The PDK used here is ASAP7 with modified .lib files: the timing, capacitance and power values were changed, while the .lef, .gds and wire RC files are unchanged. All results below are for the modified .lib, and differ from what the original PDK gives.

<file path="config.mk">
export PLATFORM = asap7
export DESIGN_NAME = multicycle_ctrl
export DESIGN_NICKNAME = d
export VERILOG_FILES = /design/src/rtl/mc_ctrl_pkg.sv /design/src/rtl/mem_wait_timer.sv /design/src/rtl/multicycle_ctrl.sv
export SDC_FILE = /design/constraint.sdc
export NUM_CORES = 1
export LEC_CHECK = 0
export BUFFER_PORTS_ARGS = -buffer_cell BUFx2_ASAP7_75t_R
export CORE_AREA = 1 1 6 6.2
export CORNER = TC
export DETAILED_ROUTE_END_ITERATION = 12
export DIE_AREA = 0 0 7 7.2
export PLACE_DENSITY = 0.78
export SYNTH_ARGS = -nofsm -noshare
export SYNTH_HDL_FRONTEND = slang
export SYNTH_SLANG_ARGS = --single-unit
export TC_NLDM_LIB_FILES = /design/modified/asap7sc7p5t_AO_RVT_TT_nldm_211120.lib /design/modified/asap7sc7p5t_INVBUF_RVT_TT_nldm_220122.lib /design/modified/asap7sc7p5t_OA_RVT_TT_nldm_211120.lib /design/modified/asap7sc7p5t_SIMPLE_RVT_TT_nldm_211120.lib /design/modified/asap7sc7p5t_SEQ_RVT_TT_nldm_220123.lib
export TNS_END_PERCENT = 10
</file>
<file path="constraint.sdc">
# times in ps, capacitances in fF
create_clock -name clk -period 553 [get_ports clk]
set_input_delay 110.6 -clock clk [delete_from_list [all_inputs] [get_ports clk]]
set_output_delay 110.6 -clock clk [all_outputs]
set_load 2 [all_outputs]
</file>
<file path="src/rtl/mc_ctrl_pkg.sv">
// mc_ctrl_pkg: shared types and encodings for the multicycle controller.
//   state_t      controller state enum (EXC only present when MC_EXC_EN is defined)
//   OPC_*        instruction opcodes decoded by the controller
//   ULA_*        ALU operation codes (3-bit, zero-extended onto the ULAOp bus)
//   PCS_*        PC source mux codes
//   is_mem_state states that issue a memory request
package mc_ctrl_pkg;

  typedef enum logic [3:0] {
    S_FETCH,
    S_DECODE,
    S_MEMADR,
    S_MEMREAD,
    S_MEMWB,
    S_MEMWRITE,
    S_EXECUTE,
    S_ALUWB,
    S_BRANCH,
    S_IMMEX,
    S_IMMWB,
    S_JUMP
`ifdef MC_EXC_EN
    , S_EXC
`endif
  } state_t;

  localparam int unsigned OPC_RTYPE = 0;
  localparam int unsigned OPC_J     = 2;
  localparam int unsigned OPC_BEQ   = 4;
  localparam int unsigned OPC_BNE   = 5;
  localparam int unsigned OPC_ADDI  = 8;
  localparam int unsigned OPC_SLTI  = 10;
  localparam int unsigned OPC_ANDI  = 12;
  localparam int unsigned OPC_ORI   = 13;
  localparam int unsigned OPC_LW    = 35;
  localparam int unsigned OPC_SW    = 43;

  localparam logic [2:0] ULA_ADD   = 3'b000;
  localparam logic [2:0] ULA_SUB   = 3'b001;
  localparam logic [2:0] ULA_FUNCT = 3'b010;
  localparam logic [2:0] ULA_AND   = 3'b011;
  localparam logic [2:0] ULA_OR    = 3'b100;
  localparam logic [2:0] ULA_SLT   = 3'b101;

  localparam logic [1:0] PCS_ALU    = 2'b00;
  localparam logic [1:0] PCS_ALUOUT = 2'b01;
  localparam logic [1:0] PCS_JUMP   = 2'b10;
  localparam logic [1:0] PCS_EXC    = 2'b11;

  function automatic logic is_mem_state(input state_t s);
    return (s == S_FETCH) || (s == S_MEMREAD) || (s == S_MEMWRITE);
  endfunction

endpackage

</file>
<file path="src/rtl/mem_wait_timer.sv">
// mem_wait_timer: counts wait cycles of the current memory access and flags
// the cycle on which the access has waited TIMEOUT_CYC cycles.
//   clk, reset  clock, asynchronous active-high reset
//   clr         restart the count (new access / access finished)
//   wait_en     access pending and memory not ready this cycle ("wait" is reserved)
//   expired     this cycle is the TIMEOUT_CYC-th wait cycle (never when TIMEOUT_CYC=0)
module mem_wait_timer #(
  parameter int unsigned TIMEOUT_CYC = 15
) (
  input  logic clk,
  input  logic reset,
  input  logic clr,
  input  logic wait_en,
  output logic expired
);

  // cnt holds the number of wait cycles already elapsed, so the N-th wait
  // cycle sees cnt == N-1 and that is where the timeout fires.
  localparam int unsigned CW  = (TIMEOUT_CYC < 2) ? 1 : $clog2(TIMEOUT_CYC);
  localparam int unsigned LIM = (TIMEOUT_CYC == 0) ? 0 : TIMEOUT_CYC - 1;

  logic [CW-1:0] cnt;

  always_ff @(posedge clk or posedge reset) begin
    if (reset)        cnt <= '0;
    else if (clr)     cnt <= '0;
    else if (wait_en) cnt <= cnt + 1'b1;
  end

  assign expired = (TIMEOUT_CYC != 0) && wait_en && (cnt == CW'(LIM));

endmodule

</file>
<file path="src/rtl/multicycle_ctrl.sv">
// multicycle_ctrl: multicycle MIPS control FSM with memory wait-state
// handshake and timeout. Optional illegal-opcode exception under MC_EXC_EN.
//   clk, reset       clock, asynchronous active-high reset
//   Opcode           opcode from the instruction register
//   mem_ready        memory completes the current access this cycle
//   mem_req          memory access requested
//   IorD, ALUSrcA, MemtoReg, RegDst, ALUSrcB, PCSrc, ULAOp   datapath selects
//   IRWrite, PCWrite, MemWrite, RegWrite, Branch, BranchNe   write enables
//   ImmZext          zero-extend immediate (andi/ori)
//   bus_err          one-cycle pulse on memory timeout
//   exc_illegal      illegal opcode (MC_EXC_EN builds only, else 0)
module multicycle_ctrl
  import mc_ctrl_pkg::*;
#(
  parameter int unsigned OP_W        = 6,
  parameter int unsigned ALUOP_W     = 3,
  parameter int unsigned TIMEOUT_CYC = 15
) (
  input  logic               clk,
  input  logic               reset,
  input  logic [OP_W-1:0]    Opcode,
  input  logic               mem_ready,
  output logic               mem_req,
  output logic               IorD,
  output logic               ALUSrcA,
  output logic               MemtoReg,
  output logic               RegDst,
  output logic [1:0]         ALUSrcB,
  output logic [1:0]         PCSrc,
  output logic [ALUOP_W-1:0] ULAOp,
  output logic               IRWrite,
  output logic               PCWrite,
  output logic               MemWrite,
  output logic               RegWrite,
  output logic               Branch,
  output logic               BranchNe,
  output logic               ImmZext,
  output logic               bus_err,
  output logic               exc_illegal
);

  state_t     state, nxt;
  logic       wait_en, expired, clr, zext;
  logic [2:0] ula;

  // Computed from the state register only so the timer input does not
  // depend on the decode block that consumes its output.
  assign wait_en = is_mem_state(state) & ~mem_ready;
  assign clr     = (nxt != state) | expired;
  assign zext    = (Opcode == OP_W'(OPC_ANDI)) || (Opcode == OP_W'(OPC_ORI));
  assign ULAOp   = ALUOP_W'(ula);

  mem_wait_timer #(.TIMEOUT_CYC(TIMEOUT_CYC)) u_timer (
    .clk     (clk),
    .reset   (reset),
    .clr     (clr),
    .wait_en (wait_en),
    .expired (expired)
  );

  always_ff @(posedge clk or posedge reset) begin
    if (reset) state <= S_FETCH;
    else       state <= nxt;
  end

  always_comb begin
    nxt         = state;
    mem_req     = 1'b0;
    IorD        = 1'b0;
    ALUSrcA     = 1'b0;
    MemtoReg    = 1'b0;
    RegDst      = 1'b0;
    ALUSrcB     = '0;
    PCSrc       = PCS_ALU;
    ula         = ULA_ADD;
    IRWrite     = 1'b0;
    PCWrite     = 1'b0;
    MemWrite    = 1'b0;
    RegWrite    = 1'b0;
    Branch      = 1'b0;
    BranchNe    = 1'b0;
    ImmZext     = 1'b0;
    bus_err     = 1'b0;
    exc_illegal = 1'b0;

    case (state)
      S_FETCH: begin
        mem_req = 1'b1;
        ALUSrcB = 2'b01;
        IRWrite = mem_ready;
        PCWrite = mem_ready;
        if (mem_ready)    nxt = S_DECODE;
        else if (expired) begin
          bus_err = 1'b1;
          nxt     = S_FETCH;
        end
      end
      S_DECODE: begin
        ALUSrcB = 2'b11;
        case (Opcode)
          OP_W'(OPC_RTYPE):                nxt = S_EXECUTE;
          OP_W'(OPC_LW), OP_W'(OPC_SW):    nxt = S_MEMADR;
          OP_W'(OPC_BEQ), OP_W'(OPC_BNE):  nxt = S_BRANCH;
          OP_W'(OPC_ADDI), OP_W'(OPC_SLTI),
          OP_W'(OPC_ANDI), OP_W'(OPC_ORI): nxt = S_IMMEX;
          OP_W'(OPC_J):                    nxt = S_JUMP;
`ifdef MC_EXC_EN
          default:                         nxt = S_EXC;
`else
          default:                         nxt = S_FETCH;
`endif
        endcase
      end
      S_MEMADR: begin
        ALUSrcA = 1'b1;
        ALUSrcB = 2'b10;
        if (Opcode == OP_W'(OPC_LW))      nxt = S_MEMREAD;
        else if (Opcode == OP_W'(OPC_SW)) nxt = S_MEMWRITE;
        else                              nxt = S_FETCH;
      end
      S_MEMREAD: begin
        mem_req = 1'b1;
        IorD    = 1'b1;
        if (mem_ready)    nxt = S_MEMWB;
        else if (expired) begin
          bus_err = 1'b1;
          nxt     = S_FETCH;
        end
      end
      S_MEMWB: begin
        MemtoReg = 1'b1;
        RegWrite = 1'b1;
        nxt      = S_FETCH;
      end
      S_MEMWRITE: begin
        mem_req  = 1'b1;
        IorD     = 1'b1;
        MemWrite = mem_ready;
        if (mem_ready)    nxt = S_FETCH;
        else if (expired) begin
          bus_err = 1'b1;
          nxt     = S_FETCH;
        end
      end
      S_EXECUTE: begin
        ALUSrcA = 1'b1;
        ula     = ULA_FUNCT;
        nxt     = S_ALUWB;
      end
      S_ALUWB: begin
        RegDst   = 1'b1;
        RegWrite = 1'b1;
        nxt      = S_FETCH;
      end
      S_BRANCH: begin
        ALUSrcA  = 1'b1;
        ula      = ULA_SUB;
        PCSrc    = PCS_ALUOUT;
        Branch   = (Opcode == OP_W'(OPC_BEQ));
        BranchNe = (Opcode == OP_W'(OPC_BNE));
        nxt      = S_FETCH;
      end
      S_IMMEX: begin
        ALUSrcA = 1'b1;
        ALUSrcB = 2'b10;
        ImmZext = zext;
        case (Opcode)
          OP_W'(OPC_SLTI): ula = ULA_SLT;
          OP_W'(OPC_ANDI): ula = ULA_AND;
          OP_W'(OPC_ORI):  ula = ULA_OR;
          default:         ula = ULA_ADD;
        endcase
        nxt = S_IMMWB;
      end
      S_IMMWB: begin
        RegWrite = 1'b1;
        ImmZext  = zext;
        nxt      = S_FETCH;
      end
      S_JUMP: begin
        PCSrc   = PCS_JUMP;
        PCWrite = 1'b1;
        nxt     = S_FETCH;
      end
`ifdef MC_EXC_EN
      S_EXC: begin
        PCSrc       = PCS_EXC;
        PCWrite     = 1'b1;
        exc_illegal = 1'b1;
        nxt         = S_FETCH;
      end
`endif
      default: nxt = S_FETCH;
    endcase

    // Reset gates requests and enables combinationally so an access in
    // flight is dropped in the same cycle reset rises.
    if (reset) begin
      mem_req     = 1'b0;
      IRWrite     = 1'b0;
      PCWrite     = 1'b0;
      MemWrite    = 1'b0;
      RegWrite    = 1'b0;
      Branch      = 1'b0;
      BranchNe    = 1'b0;
      bus_err     = 1'b0;
      exc_illegal = 1'b0;
    end
  end

endmodule

</file>
<file path="asap7_excerpts/config.mk">
# From asap7/config.mk (excerpt)
# A value set with ?= is a default, which the design's own settings replace.
export DONT_USE_CELLS          = *x1p*_ASAP7* *xp*_ASAP7*
export DONT_USE_CELLS          += SDF* ICG*
export MIN_ROUTING_LAYER       ?= M2
export MIN_CLK_ROUTING_LAYER   ?= M4
export MAX_ROUTING_LAYER       ?= M7
</file>
<file path="asap7_excerpts/tech.lef">
# From asap7/lef/asap7_tech_1x_201209.lef (excerpt)
LAYER M1
  TYPE ROUTING ;
  DIRECTION VERTICAL ;
  PITCH 0.036 ;
  WIDTH 0.018 ;
END M1
LAYER M2
  TYPE ROUTING ;
  DIRECTION HORIZONTAL ;
  WIDTH 0.018 ;
  PITCH 0.045 0.036 ;
END M2
LAYER M3
  TYPE ROUTING ;
  DIRECTION VERTICAL ;
  PITCH 0.036 ;
  WIDTH 0.018 ;
END M3
LAYER M4
  TYPE ROUTING ;
  DIRECTION HORIZONTAL ;
  PITCH 0.048 ;
  WIDTH 0.024 ;
END M4
LAYER M5
  TYPE ROUTING ;
  DIRECTION VERTICAL ;
  PITCH 0.048 ;
  WIDTH 0.024 ;
END M5
LAYER M6
  TYPE ROUTING ;
  DIRECTION HORIZONTAL ;
  PITCH 0.064 ;
  WIDTH 0.032 ;
END M6
LAYER M7
  TYPE ROUTING ;
  DIRECTION VERTICAL ;
  PITCH 0.064 ;
  WIDTH 0.032 ;
  TYPE ROUTING ;
  DIRECTION VERTICAL ;
END M7
# From asap7/lef/asap7sc7p5t_28_R_1x_220121a.lef (excerpt)
SITE asap7sc7p5t
  CLASS CORE ;
  SIZE 0.054 BY 0.270 ;
END asap7sc7p5t
</file>
<file path="asap7_excerpts/setRC.tcl">
# From asap7/setRC.tcl (excerpt)
# kohm/um and fF/um, for estimates until the routed wires are extracted.
set_layer_rc -layer M2 -resistance 4.62311E-02 -capacitance 1.84542E-01
set_layer_rc -layer M3 -resistance 3.63251E-02 -capacitance 1.53955E-01
set_layer_rc -layer M4 -resistance 2.03083E-02 -capacitance 1.89434E-01
set_layer_rc -layer M5 -resistance 1.93005E-02 -capacitance 1.71593E-01
set_layer_rc -layer M6 -resistance 1.18619E-02 -capacitance 1.76146E-01
set_layer_rc -layer M7 -resistance 1.25311E-02 -capacitance 1.47030E-01
set_wire_rc -signal -resistance 3.23151E-02 -capacitance 1.73323E-01
set_wire_rc -clock -resistance 5.13971E-02 -capacitance 1.44549E-01
</file>
<file path="asap7_excerpts/modified/cells.lib">
/* modified .lib: these are not the original PDK's values */
/* Excerpt of the modified library that the flow read. It holds, for a selection of cell families,
   the type with the most total area after synthesis of run 1. It also covers part of the worst
   setup path after synthesis of run 1. Delay tables are given for some arcs of that path, cut to
   the rows and columns near its slews and loads. Further tables are examples, with their first few
   index points only. Units and nominal conditions, the same in each file, are given once.
   Everything else is left out. */
/* /design/modified/asap7sc7p5t_AO_RVT_TT_nldm_211120.lib (modified) */
library (asap7sc7p5t_AO_RVT_TT_nldm_211120) {
  delay_model : table_lookup;
  capacitive_load_unit (1,ff);
  leakage_power_unit : "1pW";
  time_unit : "1ps";
  voltage_unit : "1V";
  nom_voltage : 0.7;
  lu_table_template (delay_template_7x7_x1) {
    variable_1 : input_net_transition;
    variable_2 : total_output_net_capacitance;
  }
  cell (AO21x1_ASAP7_75t_R) {
    area : 0.08748;
    leakage_power () {
      value : 137.106;
    }
    pin (Y) {
      direction : output;
      function : "(A1 * A2) + (B)";
      max_capacitance : 46.08;
      timing () {
        related_pin : "A1";
        timing_sense : positive_unate;
        timing_type : combinational;
        cell_rise (delay_template_7x7_x1) {
          index_1 ("5, 10");
          index_2 ("0.72, 1.44");
          values ( \
            "15.6505, 18.7223", \
            "16.6904, 19.7607" \
          );
        }
      }
    }
    pin (A1) {
      direction : input;
      capacitance : 0.650549;
    }
    pin (A2) {
      direction : input;
      capacitance : 0.666923;
    }
    pin (B) {
      direction : input;
      capacitance : 0.667762;
    }
  }
}
/* /design/modified/asap7sc7p5t_INVBUF_RVT_TT_nldm_220122.lib (modified) */
library (asap7sc7p5t_INVBUF_RVT_TT_nldm_211120) {
  lu_table_template (delay_template_7x7_x1) {
    variable_1 : input_net_transition;
    variable_2 : total_output_net_capacitance;
  }
  cell (BUFx2_ASAP7_75t_R) {
    area : 0.0729;
    leakage_power () {
      value : 272.852;
    }
    pin (Y) {
      direction : output;
      function : "A";
      max_capacitance : 92.16;
      timing () {
        related_pin : "A";
        timing_sense : positive_unate;
        timing_type : combinational;
        cell_rise (delay_template_7x7_x1) {
          index_1 ("5, 10, 20");
          index_2 ("1.44, 2.88");
          values ( \
            "12.8543, 15.371", \
            "14.2036, 16.6675", \
            "16.6558, 19.1363" \
          );
        }
      }
    }
    pin (A) {
      direction : input;
      capacitance : 0.577021;
    }
  }
  cell (INVx1_ASAP7_75t_R) {
    area : 0.04374;
    leakage_power () {
      value : 54.2283;
    }
    pin (Y) {
      direction : output;
      function : "!A";
      max_capacitance : 46.08;
    }
    pin (A) {
      direction : input;
      capacitance : 0.743914;
    }
  }
  cell (INVx2_ASAP7_75t_R) {
    area : 0.05832;
    pin (Y) {
      direction : output;
      function : "!A";
      max_capacitance : 92.16;
      timing () {
        related_pin : "A";
        timing_sense : negative_unate;
        timing_type : combinational;
        cell_fall (delay_template_7x7_x1) {
          index_1 ("80, 160");
          index_2 ("2.88, 5.76");
          values ( \
            "31.1523, 44.3911", \
            "40.9867, 59.035" \
          );
        }
      }
    }
    pin (A) {
      direction : input;
      capacitance : 1.43137;
    }
  }
}
/* /design/modified/asap7sc7p5t_OA_RVT_TT_nldm_211120.lib (modified) */
library (asap7sc7p5t_OA_RVT_TT_nldm_211120) {
  lu_table_template (delay_template_7x7_x1) {
    variable_1 : input_net_transition;
    variable_2 : total_output_net_capacitance;
  }
  power_lut_template (power_template_7x7_x1) {
    variable_1 : input_transition_time;
    variable_2 : total_output_net_capacitance;
  }
  cell (OA211x2_ASAP7_75t_R) {
    area : 0.11664;
    pin (Y) {
      direction : output;
      function : "(A1 * B * C) + (A2 * B * C)";
      max_capacitance : 92.16;
      timing () {
        related_pin : "A2";
        timing_sense : positive_unate;
        timing_type : combinational;
        cell_fall (delay_template_7x7_x1) {
          index_1 ("5, 10");
          index_2 ("1.44, 2.88");
          values ( \
            "33.1357, 37.3046", \
            "34.5314, 38.6879" \
          );
        }
      }
    }
    pin (A1) {
      direction : input;
      capacitance : 0.639401;
    }
    pin (A2) {
      direction : input;
      capacitance : 0.677149;
    }
    pin (B) {
      direction : input;
      capacitance : 0.515894;
    }
    pin (C) {
      direction : input;
      capacitance : 0.529835;
    }
  }
  cell (OA21x2_ASAP7_75t_R) {
    area : 0.10206;
    leakage_power () {
      value : 247.173;
    }
    pin (Y) {
      direction : output;
      function : "(A1 * B) + (A2 * B)";
      max_capacitance : 92.16;
      timing () {
        related_pin : "A1";
        timing_sense : positive_unate;
        timing_type : combinational;
        cell_fall (delay_template_7x7_x1) {
          index_1 ("10, 20, 40");
          index_2 ("1.44, 2.88");
          values ( \
            "26.3726, 30.0233", \
            "29.0224, 32.6688", \
            "33.8507, 37.5224" \
          );
        }
      }
      internal_power () {
        related_pin : "B";
        when : "(!A1 * A2)";
        rise_power (power_template_7x7_x1) {
          index_1 ("5, 10");
          index_2 ("1.44, 2.88, 5.76");
          values ( \
            "0.125291, 0.131346, 0.137489", \
            "0.12262, 0.128492, 0.134792" \
          );
        }
      }
    }
    pin (A1) {
      direction : input;
      capacitance : 0.726636;
    }
    pin (A2) {
      direction : input;
      capacitance : 0.766207;
    }
    pin (B) {
      direction : input;
      capacitance : 0.750177;
    }
  }
}
/* /design/modified/asap7sc7p5t_SIMPLE_RVT_TT_nldm_211120.lib (modified) */
library (asap7sc7p5t_SIMPLE_RVT_TT_nldm_211120) {
  lu_table_template (delay_template_7x7_x1) {
    variable_1 : input_net_transition;
    variable_2 : total_output_net_capacitance;
  }
  power_lut_template (power_template_7x7_x1) {
    variable_1 : input_transition_time;
    variable_2 : total_output_net_capacitance;
  }
  cell (AND2x2_ASAP7_75t_R) {
    area : 0.08748;
    pin (Y) {
      direction : output;
      function : "(A * B)";
      max_capacitance : 92.16;
      timing () {
        related_pin : "A";
        timing_sense : positive_unate;
        timing_type : combinational;
        cell_fall (delay_template_7x7_x1) {
          index_1 ("40, 80");
          index_2 ("1.44, 2.88");
          values ( \
            "29.1748, 32.0881", \
            "38.2287, 41.357" \
          );
        }
      }
    }
    pin (A) {
      direction : input;
      capacitance : 0.608991;
    }
    pin (B) {
      direction : input;
      capacitance : 0.663166;
    }
  }
  cell (AND3x1_ASAP7_75t_R) {
    area : 0.08748;
    leakage_power () {
      value : 196.482;
    }
    pin (Y) {
      direction : output;
      function : "(A * B * C)";
      max_capacitance : 46.08;
      internal_power () {
        related_pin : "C";
        rise_power (power_template_7x7_x1) {
          index_1 ("5, 10");
          index_2 ("0.72, 1.44, 2.88");
          values ( \
            "0.118264, 0.123423, 0.128968", \
            "0.114375, 0.119298, 0.124876" \
          );
        }
      }
    }
    pin (A) {
      direction : input;
      capacitance : 0.743091;
    }
    pin (B) {
      direction : input;
      capacitance : 0.696799;
    }
    pin (C) {
      direction : input;
      capacitance : 0.695885;
    }
  }
  cell (NAND2x2_ASAP7_75t_R) {
    area : 0.1458;
    leakage_power () {
      value : 374.066;
    }
    pin (Y) {
      direction : output;
      function : "(!A) + (!B)";
      max_capacitance : 92.16;
      timing () {
        related_pin : "A";
        timing_sense : negative_unate;
        timing_type : combinational;
        cell_rise (delay_template_7x7_x1) {
          index_1 ("5, 10, 20");
          index_2 ("1.44, 2.88, 5.76");
          values ( \
            "8.96796, 11.6094, 16.5818", \
            "10.4413, 13.0467, 18.1743", \
            "13.6121, 16.2603, 21.3462" \
          );
        }
      }
    }
    pin (A) {
      direction : input;
      capacitance : 2.19114;
    }
    pin (B) {
      direction : input;
      capacitance : 2.32505;
    }
  }
  cell (NOR2x1_ASAP7_75t_R) {
    area : 0.08748;
    leakage_power () {
      value : 133.762;
    }
    pin (Y) {
      direction : output;
      function : "(!A * !B)";
      max_capacitance : 46.08;
      timing () {
        related_pin : "A";
        timing_sense : negative_unate;
        timing_type : combinational;
        cell_rise (delay_template_7x7_x1) {
          index_1 ("5, 10, 20");
          index_2 ("0.72, 1.44");
          values ( \
            "9.78094, 12.7377", \
            "11.3655, 14.3456", \
            "13.8814, 17.1975" \
          );
        }
      }
    }
    pin (A) {
      direction : input;
      capacitance : 1.21165;
    }
    pin (B) {
      direction : input;
      capacitance : 1.23079;
    }
  }
  cell (OR4x1_ASAP7_75t_R) {
    area : 0.10206;
    leakage_power () {
      value : 140.347;
    }
    pin (Y) {
      direction : output;
      function : "(A) + (B) + (C) + (D)";
      max_capacitance : 46.08;
      timing () {
        related_pin : "A";
        timing_sense : positive_unate;
        timing_type : combinational;
        cell_rise (delay_template_7x7_x1) {
          index_1 ("5, 10");
          index_2 ("0.72, 1.44");
          values ( \
            "12.2818, 15.0716", \
            "13.8242, 16.6008" \
          );
        }
      }
    }
    pin (A) {
      direction : input;
      capacitance : 0.709448;
    }
    pin (B) {
      direction : input;
      capacitance : 0.656707;
    }
    pin (C) {
      direction : input;
      capacitance : 0.651855;
    }
    pin (D) {
      direction : input;
      capacitance : 0.675006;
    }
  }
  cell (TIEHIx1_ASAP7_75t_R) {
    area : 0.04374;
    leakage_power () {
      value : 1.22757;
    }
    pin (H) {
      direction : output;
      function : "1";
    }
  }
  cell (XOR2x2_ASAP7_75t_R) {
    area : 0.16038;
    leakage_power () {
      value : 404.409;
    }
    pin (Y) {
      direction : output;
      function : "(A * !B) + (!A * B)";
      max_capacitance : 92.16;
      timing () {
        related_pin : "A";
        timing_sense : positive_unate;
        timing_type : combinational;
        when : "!B";
        cell_rise (delay_template_7x7_x1) {
          index_1 ("5, 10, 20");
          index_2 ("1.44, 2.88, 5.76");
          values ( \
            "25.757, 30.1253, 37.6118", \
            "27.1058, 31.4711, 38.9575", \
            "29.6069, 33.9518, 41.4121" \
          );
        }
      }
    }
    pin (A) {
      direction : input;
      capacitance : 1.2063;
    }
    pin (B) {
      direction : input;
      capacitance : 1.27336;
    }
  }
}
/* /design/modified/asap7sc7p5t_SEQ_RVT_TT_nldm_220123.lib (modified) */
library (asap7sc7p5t_SEQ_RVT_TT_nldm_220123) {
  lu_table_template (delay_template_7x7) {
    variable_1 : input_net_transition;
    variable_2 : total_output_net_capacitance;
  }
  power_lut_template (passive_power_template_7x1) {
    variable_1 : input_transition_time;
  }
  cell (DFFASRHQNx1_ASAP7_75t_R) {
    area : 0.37908;
    leakage_power () {
      value : 513.628;
    }
    pin (QN) {
      direction : output;
      function : "IQN";
      max_capacitance : 46.08;
      timing () {
        related_pin : "CLK";
        timing_sense : non_unate;
        timing_type : rising_edge;
        cell_rise (delay_template_7x7) {
          index_1 ("5, 10, 20");
          index_2 ("1.44, 2.88, 5.76, 11.52");
          values ( \
            "83.0147, 95.5524, 116.29, 151.979", \
            "85.5475, 98.0937, 118.832, 154.522", \
            "90.5054, 103.038, 123.77, 159.489" \
          );
        }
      }
    }
    pin (CLK) {
      direction : input;
      capacitance : 0.620285;
      internal_power () {
        when : "(!D * !RESETN * !SETN * !QN)";
        rise_power (passive_power_template_7x1) {
          index_1 ("5, 10");
          values ( \
            "0.221622, 0.21921" \
          );
        }
      }
    }
    pin (D) {
      direction : input;
      capacitance : 0.75265;
    }
    pin (RESETN) {
      direction : input;
      capacitance : 0.991319;
    }
    pin (SETN) {
      direction : input;
      capacitance : 1.44646;
    }
    ff (IQN,IQNN) {
      clear : "!SETN";
      clocked_on : "CLK";
      next_state : "!D";
      preset : "!RESETN";
    }
  }
}
</file>
# results with the modified .lib
### Word-level counts from Yosys, hierarchy flattened

Cells that the tools add are included.
Widths: inputs -> output; s select.

| cells by class | value |
|---|---|
| reductions and logical operators | 16 |
| bitwise operators | 3 |
| eq/ne operators | 22 |
| muxes and demuxes | 37 |
| add/sub/neg operators | 1 |

Operator list:

| kind | number |
|---|---|
| $pmux 4 s7 | 1 |
| $eq 6x4->1 const B | 4 |
| $mux 4 | 6 |
| $mux 1 | 22 |
| $eq 4x4->1 const B | 5 |
| $pmux 4 s5 | 1 |
| $pmux 3 s3 | 2 |
| $eq 4x3->1 const B | 4 |
| $eq 6x3->1 const B | 2 |
| $eq 6x6->1 const B | 2 |
| $reduce_or 2->1 | 5 |
| $eq 4x2->1 const B | 2 |
| $reduce_or 4->1 | 2 |
| $eq 6x2->1 const B | 1 |
| $logic_not 6->1 | 1 |
| $mux 3 | 2 |
| $pmux 2 s3 | 1 |
| $reduce_or 3->1 | 2 |
| $add 4x1->4 const B | 1 |
| $eq 4x1->1 const B | 1 |
| $logic_not 4->1 | 1 |
| $ne 4x4->1 | 1 |
| $pmux 2 s2 | 1 |
| $logic_or 1x1->1 | 3 |
| other kinds (6) | 6 |

| storage, ports and cells | value |
|---|---|
| flip-flop bits (word level) | 8 |
| logic and storage cells | 81 |
| output and inout bits | 21 |
| input bits | 9 |

### Depth between registers and ports, before layout

Gate-level depths: netlist of run 1.

| logic depth | value |
|---|---|
| word-level depth | 11 |
| gate-level depth with buffers | 5 |
| mapped depth without buffers | 5 |

### By module

From an unflattened synthesis of run 1, not the netlist that was laid out.

| unflattened totals | value |
|---|---|
| cells, all modules | 134 |
| area total of the unflattened synthesis | 14.944 um2 |

Modules (own cells, without submodules):

| module | cells each | area an instance (um2) | instances | sequential area each (um2) |
|---|---|---|---|---|
| multicycle_ctrl | 109 | 11.533 | 1 | 1.516 |
| mem_wait_timer | 25 | 3.412 | 1 | 1.516 |

### Least setup slack after synthesis of run 1

OpenSTA, ideal clock, no wires.

| timing | value |
|---|---|
| path type | flip-flop to output port |
| from | register state[2] |
| to | output port mem_req |
| slack | 194.0 ps |
| data required time | 442.4 ps |
| arrival time | 248.4 ps |
| buffers on the path | 0 |
| stages on the path, launching flop included | 5 |
| cell sequence | DFFASRHQNx1 INVx2 AND2x2 OA211x2 OA21x2 |

| between the ends | value |
|---|---|
| longest elaborated chain between the ends | 4 |
| elaborated cells on any way between the ends | 6 |
| those cells by class | eq/ne (2); mux (2); reduce/logical (2) |

Ends and longest elaborated chain:

| element | RTL line | RTL |
|---|---|---|
| start: declaration | multicycle_ctrl.sv:42 | `state_t state, nxt;` |
| start signal: assignment | multicycle_ctrl.sv:63 | `else state <= nxt;` |
| $eq 4x2->1, or another cell as far along | multicycle_ctrl.sv:86 | `case (state)` |
| $reduce_or 3->1 (no source line) (*) | - |  |
| $mux 1 (*) | multicycle_ctrl.sv:86 |  |
| $mux 1 (*) | multicycle_ctrl.sv:198 | `if (reset) begin` |
| end: declaration | multicycle_ctrl.sv:23 | `output logic mem_req,` |

Mark *: on every way between the ends. The rest lies on a longest branch, timed or not.

### Worst setup path in the final report of run 1

| timing | value |
|---|---|
| from | register state[0] |
| to | output port ULAOp[1] |

| between the ends | value |
|---|---|
| longest elaborated chain between the ends | 2 |
| elaborated cells on any way between the ends | 4 |
| those cells by class | eq/ne (3); mux (1) |

Ends and longest elaborated chain:

| element | RTL line | RTL |
|---|---|---|
| $eq 4x4->1 or $eq 4x3->1 (tied branches) | multicycle_ctrl.sv:86 |  |
| $pmux 3 s3 (*) | multicycle_ctrl.sv:86 |  |
| end: declaration | multicycle_ctrl.sv:30 | `output logic [ALUOP_W-1:0] ULAOp,` |

Marks and branches as above.

### The excerpt's cells in the synthesized netlist of run 1

Cells by type:

| cell type | number | area (um2) |
|---|---|---|
| DFFASRHQNx1 | 8 | 3.033 |
| AND3x1 | 18 | 1.575 |
| AND2x2 | 12 | 1.050 |
| OA21x2 | 7 | 0.714 |
| INVx1 | 16 | 0.700 |
| OR4x1 | 5 | 0.510 |
| BUFx2 | 6 | 0.437 |
| NOR2x1 | 5 | 0.437 |
| AO21x1 | 4 | 0.350 |
| OA211x2 | 3 | 0.350 |
| XOR2x2 | 2 | 0.321 |
| NAND2x2 | 1 | 0.146 |
| INVx2 | 2 | 0.117 |
| TIEHIx1 | 1 | 0.044 |
| other types (11) | 21 | 2.347 |
| all cells | 111 | 12.131 |

### Cell delays on the worst setup path before layout of run 1

OpenSTA, ideal clock, no wires.

| launch | value |
|---|---|
| path type | flip-flop to output port |
| launch clock arrival | 0.0 ps |

Arcs:

| cell type | arc | edges | slew at the input (ps) | fanout | load capacitance (fF) | cell delay (ps) | output arrival (ps) |
|---|---|---|---|---|---|---|---|
| DFFASRHQNx1 | CLK->QN | rise->rise | 0.0 | 6 | 5.01 | 108.3 | 108.3 |
| INVx2 | A->Y | rise->fall | 83.8 | 8 | 5.15 | 42.2 | 150.6 |
| AND2x2 | A->Y | fall->fall | 47.9 | 1 | 0.68 | 29.4 | 180.0 |
| OA211x2 | A2->Y | fall->fall | 8.1 | 2 | 2.73 | 37.7 | 217.7 |
| OA21x2 | A1->Y | fall->fall | 21.2 | 1 | 2.00 | 30.7 | 248.4 |

| at the end point | value |
|---|---|
| arrival time | 248.4 ps |
| data required time | 442.4 ps |
| slack | 194.0 ps |

# results with the modified .lib
==> results of run 1 <==
-- worst max-delay path, stage by stage (launching register included) --
cell and delay (ps):
DFFASRHQNx1 144, INVx1 85, AND2x2 37, AND2x2 23, AND3x1 27, AO21x1 16
BUFx2 15
-- per-layer routing --
metal | GRT usage | up-vias | routed length, microns
M5 | 0.0267 | 0 | 12
M3 | 0.129 | 53 | 124
M1 | - | 453 | -
M7 | 0 | - | 0
M6 | 0 | 0 | 0
M2 | 0.149 | 587 | 101
M4 | 0.0279 | 17 | 20
-- state kept, by name (all words and copies together) (netlist names) --
name	cells
u_timer.cnt	4
state	4
-- layout by cell type, fill, tap and decap left out --
master / Yosys / final
OR5x1: 3 / 3
AO221x1: 1 / 1
INVx2: 2 / 2
AND2x2: 12 / 12
OAI21x1: 2 / 2
OR4x1: 5 / 5
TIEHIx1: 1 / 8
OA211x2: 3 / 3
AND5x1: 2 / 2
BUFx3: 0 / 3
INVx1: 16 / 16
AND4x1: 2 / 2
NAND2x2: 1 / 1
DFFASRHQNx1: 8 / 8
TIELOx1: 1 / 1
AO21x1: 4 / 4
AO32x1: 2 / 2
AND3x1: 18 / 18
AO221x2: 2 / 2
OA21x2: 7 / 7
NOR2x1: 5 / 5
XOR2x2: 2 / 2
BUFx2: 6 / 31
OR2x2: 1 / 1
AND2x4: 1 / 1
OR3x1: 4 / 4
-- cells in the mapped netlist --
| cell type | n | area (sq um) |
|---|---|---|
| AND2x4 | 1 | 0.146 |
| NAND2x2 | 1 | 0.146 |
| AO21x1 | 4 | 0.350 |
| OA211x2 | 3 | 0.350 |
| AND4x1 | 2 | 0.204 |
| OR4x1 | 5 | 0.510 |
| INVx1 | 16 | 0.700 |
| TIEHIx1 | 1 | 0.0437 |
| AO221x2 | 2 | 0.321 |
| OR2x2 | 1 | 0.0875 |
| OR5x1 | 3 | 0.350 |
| BUFx2 | 6 | 0.437 |
| XOR2x2 | 2 | 0.321 |
| AO221x1 | 1 | 0.146 |
| OA21x2 | 7 | 0.714 |
| OAI21x1 | 2 | 0.233 |
| OR3x1 | 4 | 0.350 |
| AO32x1 | 2 | 0.233 |
| AND3x1 | 18 | 1.57 |
| TIELOx1 | 1 | 0.0437 |
| DFFASRHQNx1 | 8 | 3.03 |
| INVx2 | 2 | 0.117 |
| AND5x1 | 2 | 0.233 |
| AND2x2 | 12 | 1.05 |
| NOR2x1 | 5 | 0.437 |
-- final cells by class --
cell class,instances,area (sq um)
tie cells,9,0.394
inverters,18,0.816
repair buffers,31,2.30
multi-input cells,77,7.76
flip-flops and latches,8,3.03
fillers,153,8.57
well taps,36,1.05
clock buffers,3,0.219
-- through the flow --
step                      setup WS, ps  utilization  std cells  power (W)  hold WS (ps)
after floorplan                    194            -        118  0.0000733           106
after global placement             110        0.636        179  0.0000837           103
after detailed placement           101        0.636        179  0.0000846           103
after CTS                         65.0        0.645        182  0.0000958           102
after global routing              49.3        0.645        182  0.0000997           107
final                             63.4        0.645        182  0.0000955           103
-- worst max path at each step --
| stage | start | to | slack [ps] | cells past startpoint |
|---|---|---|---|---|
| 2_1_floorplan | state[2] | mem_req | 194 | 4 |
| 3_3_place_gp | state[0] | ULAOp[1] | 110 | 6 |
| 3_5_place_dp | state[0] | ULAOp[1] | 101 | 6 |
| 4_1_cts | state[0] | ULAOp[1] | 65 | 6 |
| 5_1_grt | state[0] | ULAOp[1] | 49 | 6 |
| 6_report | state[0] | ULAOp[1] | 63 | 6 |
-- power groups by stage --
stage | registers [W] | logic [W] | clock network [W]
3_5_place_dp | 0.0000229 | 0.0000617 | 0
2_1_floorplan | 0.0000207 | 0.0000527 | 0
6_report | 0.0000226 | 0.0000617 | 0.0000112
3_3_place_gp | 0.0000225 | 0.0000612 | 0
4_1_cts | 0.0000226 | 0.0000618 | 0.0000114
5_1_grt | 0.0000232 | 0.0000644 | 0.0000121
-- cells by family after synthesis --
kind of cell / after synthesis / synth area share
buf+inv: 24 / 0.103
other cells: 2 / 0.00721
xor+xnor: 2 / 0.0264
compound gates: 21 / 0.194
simple gates: 54 / 0.419
flops: 8 / 0.250
==> results.py, run 1 <==
metrics = {
    "power_and_ir_drop": {
        "comb_power_share": 0.646,
        "internal-power_w": 0.0000481,
        "seqPwrFrac": 0.237,
        "p_switching_w": 0.0000474,
        "p_per_area_mw_per_mm2": 6130,
        "pwr-share-clk": 0.117,
        "ir_drop_mv": 2.47,
        "switching_share": 0.496,
        "p_leak_nw": 23.7,
    },
    "yosys": {
        "ys_types": 25,
        "synth-seq-cells": 8,
        "synth_cells": 111,
        "synth_area_per_cell_sq_um": 0.109,
        "synthesis.area_sq_um": 12.1,
        "yosysWarnings": 1,
        "ys_seq_area_frac": 0.250,
    },
    "detailed_routing": {
        "drc": 0,
        "vias": 1110,
        "wl_per_cell_microns": 1.42,
        "dr.pass1.iters": 4,
        "wirelength_microns": 258,
        "drt_iter0_markers": 23,
        "ant_nets": 0,
        "routed_via_density": 6.10,
    },
    "global_routing": {
        "grt_pass1_wl_microns": 448,
        "grt_pass1_vias": 1079,
        "grt-ovfl-total": 0,
        "grt_max_degree": 16,
        "grt_use_total": 0.0678,
    },
    "critical_path": {
        "worstPathMaxFanout": 12,
        "arrival_ps": 379,
        "r2r-start": "state[0]",
        "reg2reg_to": "state[1]",
        "rr_worst_depth": 5,
        "start_kind": "flip-flop",
        "endpoint_kind": "output port",
        "cp_data_required_time_ps": 442,
        "r2r_slack_ps": 177,
        "path_class": "reg -> out",
    },
    "cells_and_area": {
        "drive_gt1_frac": 0.445,
        "syn_to_final_growth_pct": 28.4,
        "diodes": 0,
        "layout.nets": 157,
        "design_area_sq_um": 15.6,
    },
    "clock_network": {
        "clock_latency_ps": 29,
        "post_cts_resized": 0,
        "clockRootBuffer": "BUFx2",
        "post-cts-setup-buffers": 0,
        "clk_pin_slew_ps": 13,
        "ctsHoldBuffers": 0,
        "cts_max_path_buffers": 2,
        "clock-sinks": 8,
        "cts_tree": "built",
        "h-tree-depth": 1,
        "cts_made_buffers": 3,
    },
    "floorplan": {
        "core-area_sq_um": 24.1,
        "start_util": 0.502,
        "die-area_sq_um": 50.4,
        "rows": 18,
        "io_pins": 30,
        "die_height_microns": 7.20,
        "die_x_microns": 7,
    },
    "placed_design": {
        "dp_hpwl_microns": 209,
        "place_area_sq_um": 15.4,
        "gp_congestion": 0.519,
        "port_buffers": 28,
    },
    "sta": {
        "worst_slew_pin_slew_ps": 182,
        "post-route-period-util": 0.885,
        "setup_viol": 0,
        "fmax_ghz": 2.04,
        "period_minus_slack_ps": 490,
        "fin_setup_tns_ps": 0,
        "hold_viol_final": 0,
        "fin_worst_skew_ps": 2.16,
        "maxSlewHeadroom": 0.433,
        "drv_slew": 0,
        "rsz0062_at_grt": "false",
    },
    "run": {
        "drv_cap": 0,
    },
    "hold_path": {
        "hold_depth": 2,
        "hold_end": "state[3]",
        "hp-class": "reg -> reg",
        "worstHoldStart": "state[1]",
    },
    "status": {
        "status": "finished, final reports clean",
    },
}
Power figures use the tool's default switching activity.
==> inputs of run 2 (changes only) <==
==> constraint.sdc (replaced) <==
# times in ps, capacitances in fF
create_clock -name clk -period 553 [get_ports clk]
set_input_delay 110.6 -clock clk [delete_from_list [all_inputs] [get_ports clk]]
set_output_delay 110.6 -clock clk [all_outputs]
set_load 1 [all_outputs]
# results with the modified .lib
==> results.py, run 2 (synthesis gave the netlist of run 1 again) <==
metrics = {
    "status": {
        "status": "finished, final reports clean",
    },
    "cells_and_area": {
        "seq_area_sq_um": 3.03,
        "fill_cells": 153,
        "final_common_cell": "BUFx2",
        "reg_top3": "state (4), u_timer.cnt (4)",
        "multi_input_area_sq_um": 7.76,
        "drive_gt1_frac": 0.445,
        "diodes": 0,
        "layout.nets": 157,
        "syn_to_final_growth_pct": 28.4,
        "final_core_util": 0.645,
        "final_cell_mix": "BUFx2, AND3x1, INVx1",
    },
    "critical_path": {
        "cpMostUsedCell": "AND2x2",
        "cp_data_required_time_ps": 442,
        "slowest_stage": "DFFASRHQNx1",
        "worstPathMaxFanout": 12,
        "worstPathCellList": "INVx1 > AND2x2 > AND2x2 > AND3x1 > AO21x1 > BUFx2",
        "endpoint_kind": "output port",
        "crit_family": "flip-flops",
        "arrival_ps": 377,
        "slowest_delay_ps": 144,
        "crit_buf_inv": 2,
        "path_class": "reg -> out",
        "start_kind": "flip-flop",
    },
    "power_and_ir_drop": {
        "finalPower_w": 0.0000934,
        "pwr-share-clk": 0.118,
        "p_per_area_mw_per_mm2": 6000,
        "p_leak_nw": 23.7,
        "comb_power_share": 0.638,
        "p_switching_w": 0.0000454,
        "seqPwrFrac": 0.244,
        "ir_drop_mv": 2.63,
        "switching_share": 0.485,
        "internal-power_w": 0.0000481,
    },
    "sta": {
        "maxSlewHeadroom": 0.439,
        "period_minus_slack_ps": 488,
        "rsz0062_at_grt": "false",
        "drv_slew": 0,
        "setup_viol": 0,
        "fin_worst_skew_ps": 2.14,
        "fmax_ghz": 2.05,
        "hold_viol_final": 0,
        "post-route-period-util": 0.883,
        "fin_setup_tns_ps": 0,
        "setup_slack_ps": 64.9,
        "worst_slew_pin_slew_ps": 179,
    },
    "clock_network": {
        "clockRootBuffer": "BUFx2",
        "post_cts_resized": 0,
        "cts_made_buffers": 3,
        "post-cts-setup-buffers": 0,
        "clock_latency_ps": 29,
        "ctsHoldBuffers": 0,
        "cts_tree": "built",
        "clock-sinks": 8,
        "clk_pin_slew_ps": 13,
        "cts_max_path_buffers": 2,
        "h-tree-depth": 1,
    },
    "run": {
        "drv_cap": 0,
    },
    "floorplan": {
        "die_x_microns": 7,
        "die_height_microns": 7.20,
        "io_pins": 30,
        "core-area_sq_um": 24.1,
        "start_util": 0.502,
        "rows": 18,
        "die-area_sq_um": 50.4,
    },
    "detailed_routing": {
        "drc": 0,
        "routed_via_density": 6.23,
        "wl_per_cell_microns": 1.43,
        "ant_nets": 0,
        "vias": 1134,
        "drt_iter0_markers": 56,
        "dr.pass1.iters": 4,
        "wl_m4_microns": 21,
        "wl_m3_microns": 129,
        "wl_m2_microns": 98,
        "wirelength_microns": 260,
    },
    "hold_path": {
        "hp-class": "in -> async",
    },
    "placed_design": {
        "dp_hpwl_microns": 208,
        "gp_congestion": 0.517,
        "port_buffers": 28,
        "post-place-ws_ps": 105,
    },
    "global_routing": {
        "grt_pass1_vias": 1027,
        "grt-ovfl-total": 0,
        "grt_use_total": 0.0636,
        "grt_max_degree": 16,
        "grt_pass1_wl_microns": 425,
    },
}
## run 2: worst register-to-register path: stages, from the launching register on
cell and delay [ps]:
DFFASRHQNx1 144, INVx1 87, AND2x2 37, AND3x1 33
AO221x1 28, AO221x2 21
## run 2: worst paths after layout
check,endpoint,slack (ps),start,cells past startpoint
worst max-delay path,ULAOp[1],65,state[0],6
worst min-delay path,state[2],102,reset,2
worst max register to register,state[1],176,state[0],5
worst min register to register,state[3],106,state[1],2
max in group asynchronous,u_timer.cnt[3],410,reset,2
min in group clk,state[3],106,state[1],2
## run 2: area by class of cell
cell class,count,share of cell area
tie,9,0.0253
timing repair buffer,31,0.148
inverter,18,0.0524
multi-input combinational,77,0.498
sequential,8,0.195
tap,36,0.0674
clock buffer,3,0.0140
## run 2: power groups by stage
stage          clock network (W)  logic [W]  registers [W]
3_5_place_dp                   0  0.0000595      0.0000230
2_1_floorplan                  0  0.0000504      0.0000207
6_report               0.0000111  0.0000596      0.0000228
3_3_place_gp                   0  0.0000589      0.0000225
5_1_grt                0.0000120  0.0000621      0.0000232
4_1_cts                0.0000112  0.0000596      0.0000228
## run 2: through the flow
stage          instances  area [sq um]  hold WS (ps)
5_1_grt              182          15.6           105
3_5_place_dp         179          15.4           107
2_1_floorplan        118          12.4           106
6_report             182          15.6           102
4_1_cts              182          15.6           103
3_3_place_gp         179          15.4           103
## run 2: metal layers
layer | GRT usage | vias to the layer above | share of wire
M6 | 0 | 0 | 0
M7 | 0 | - | 0
M3 | 0.125 | 65 | 0.50
M2 | 0.140 | 601 | 0.38
M1 | - | 453 | -
M4 | 0.0238 | 15 | 0.081
M5 | 0.0224 | 0 | 0.038
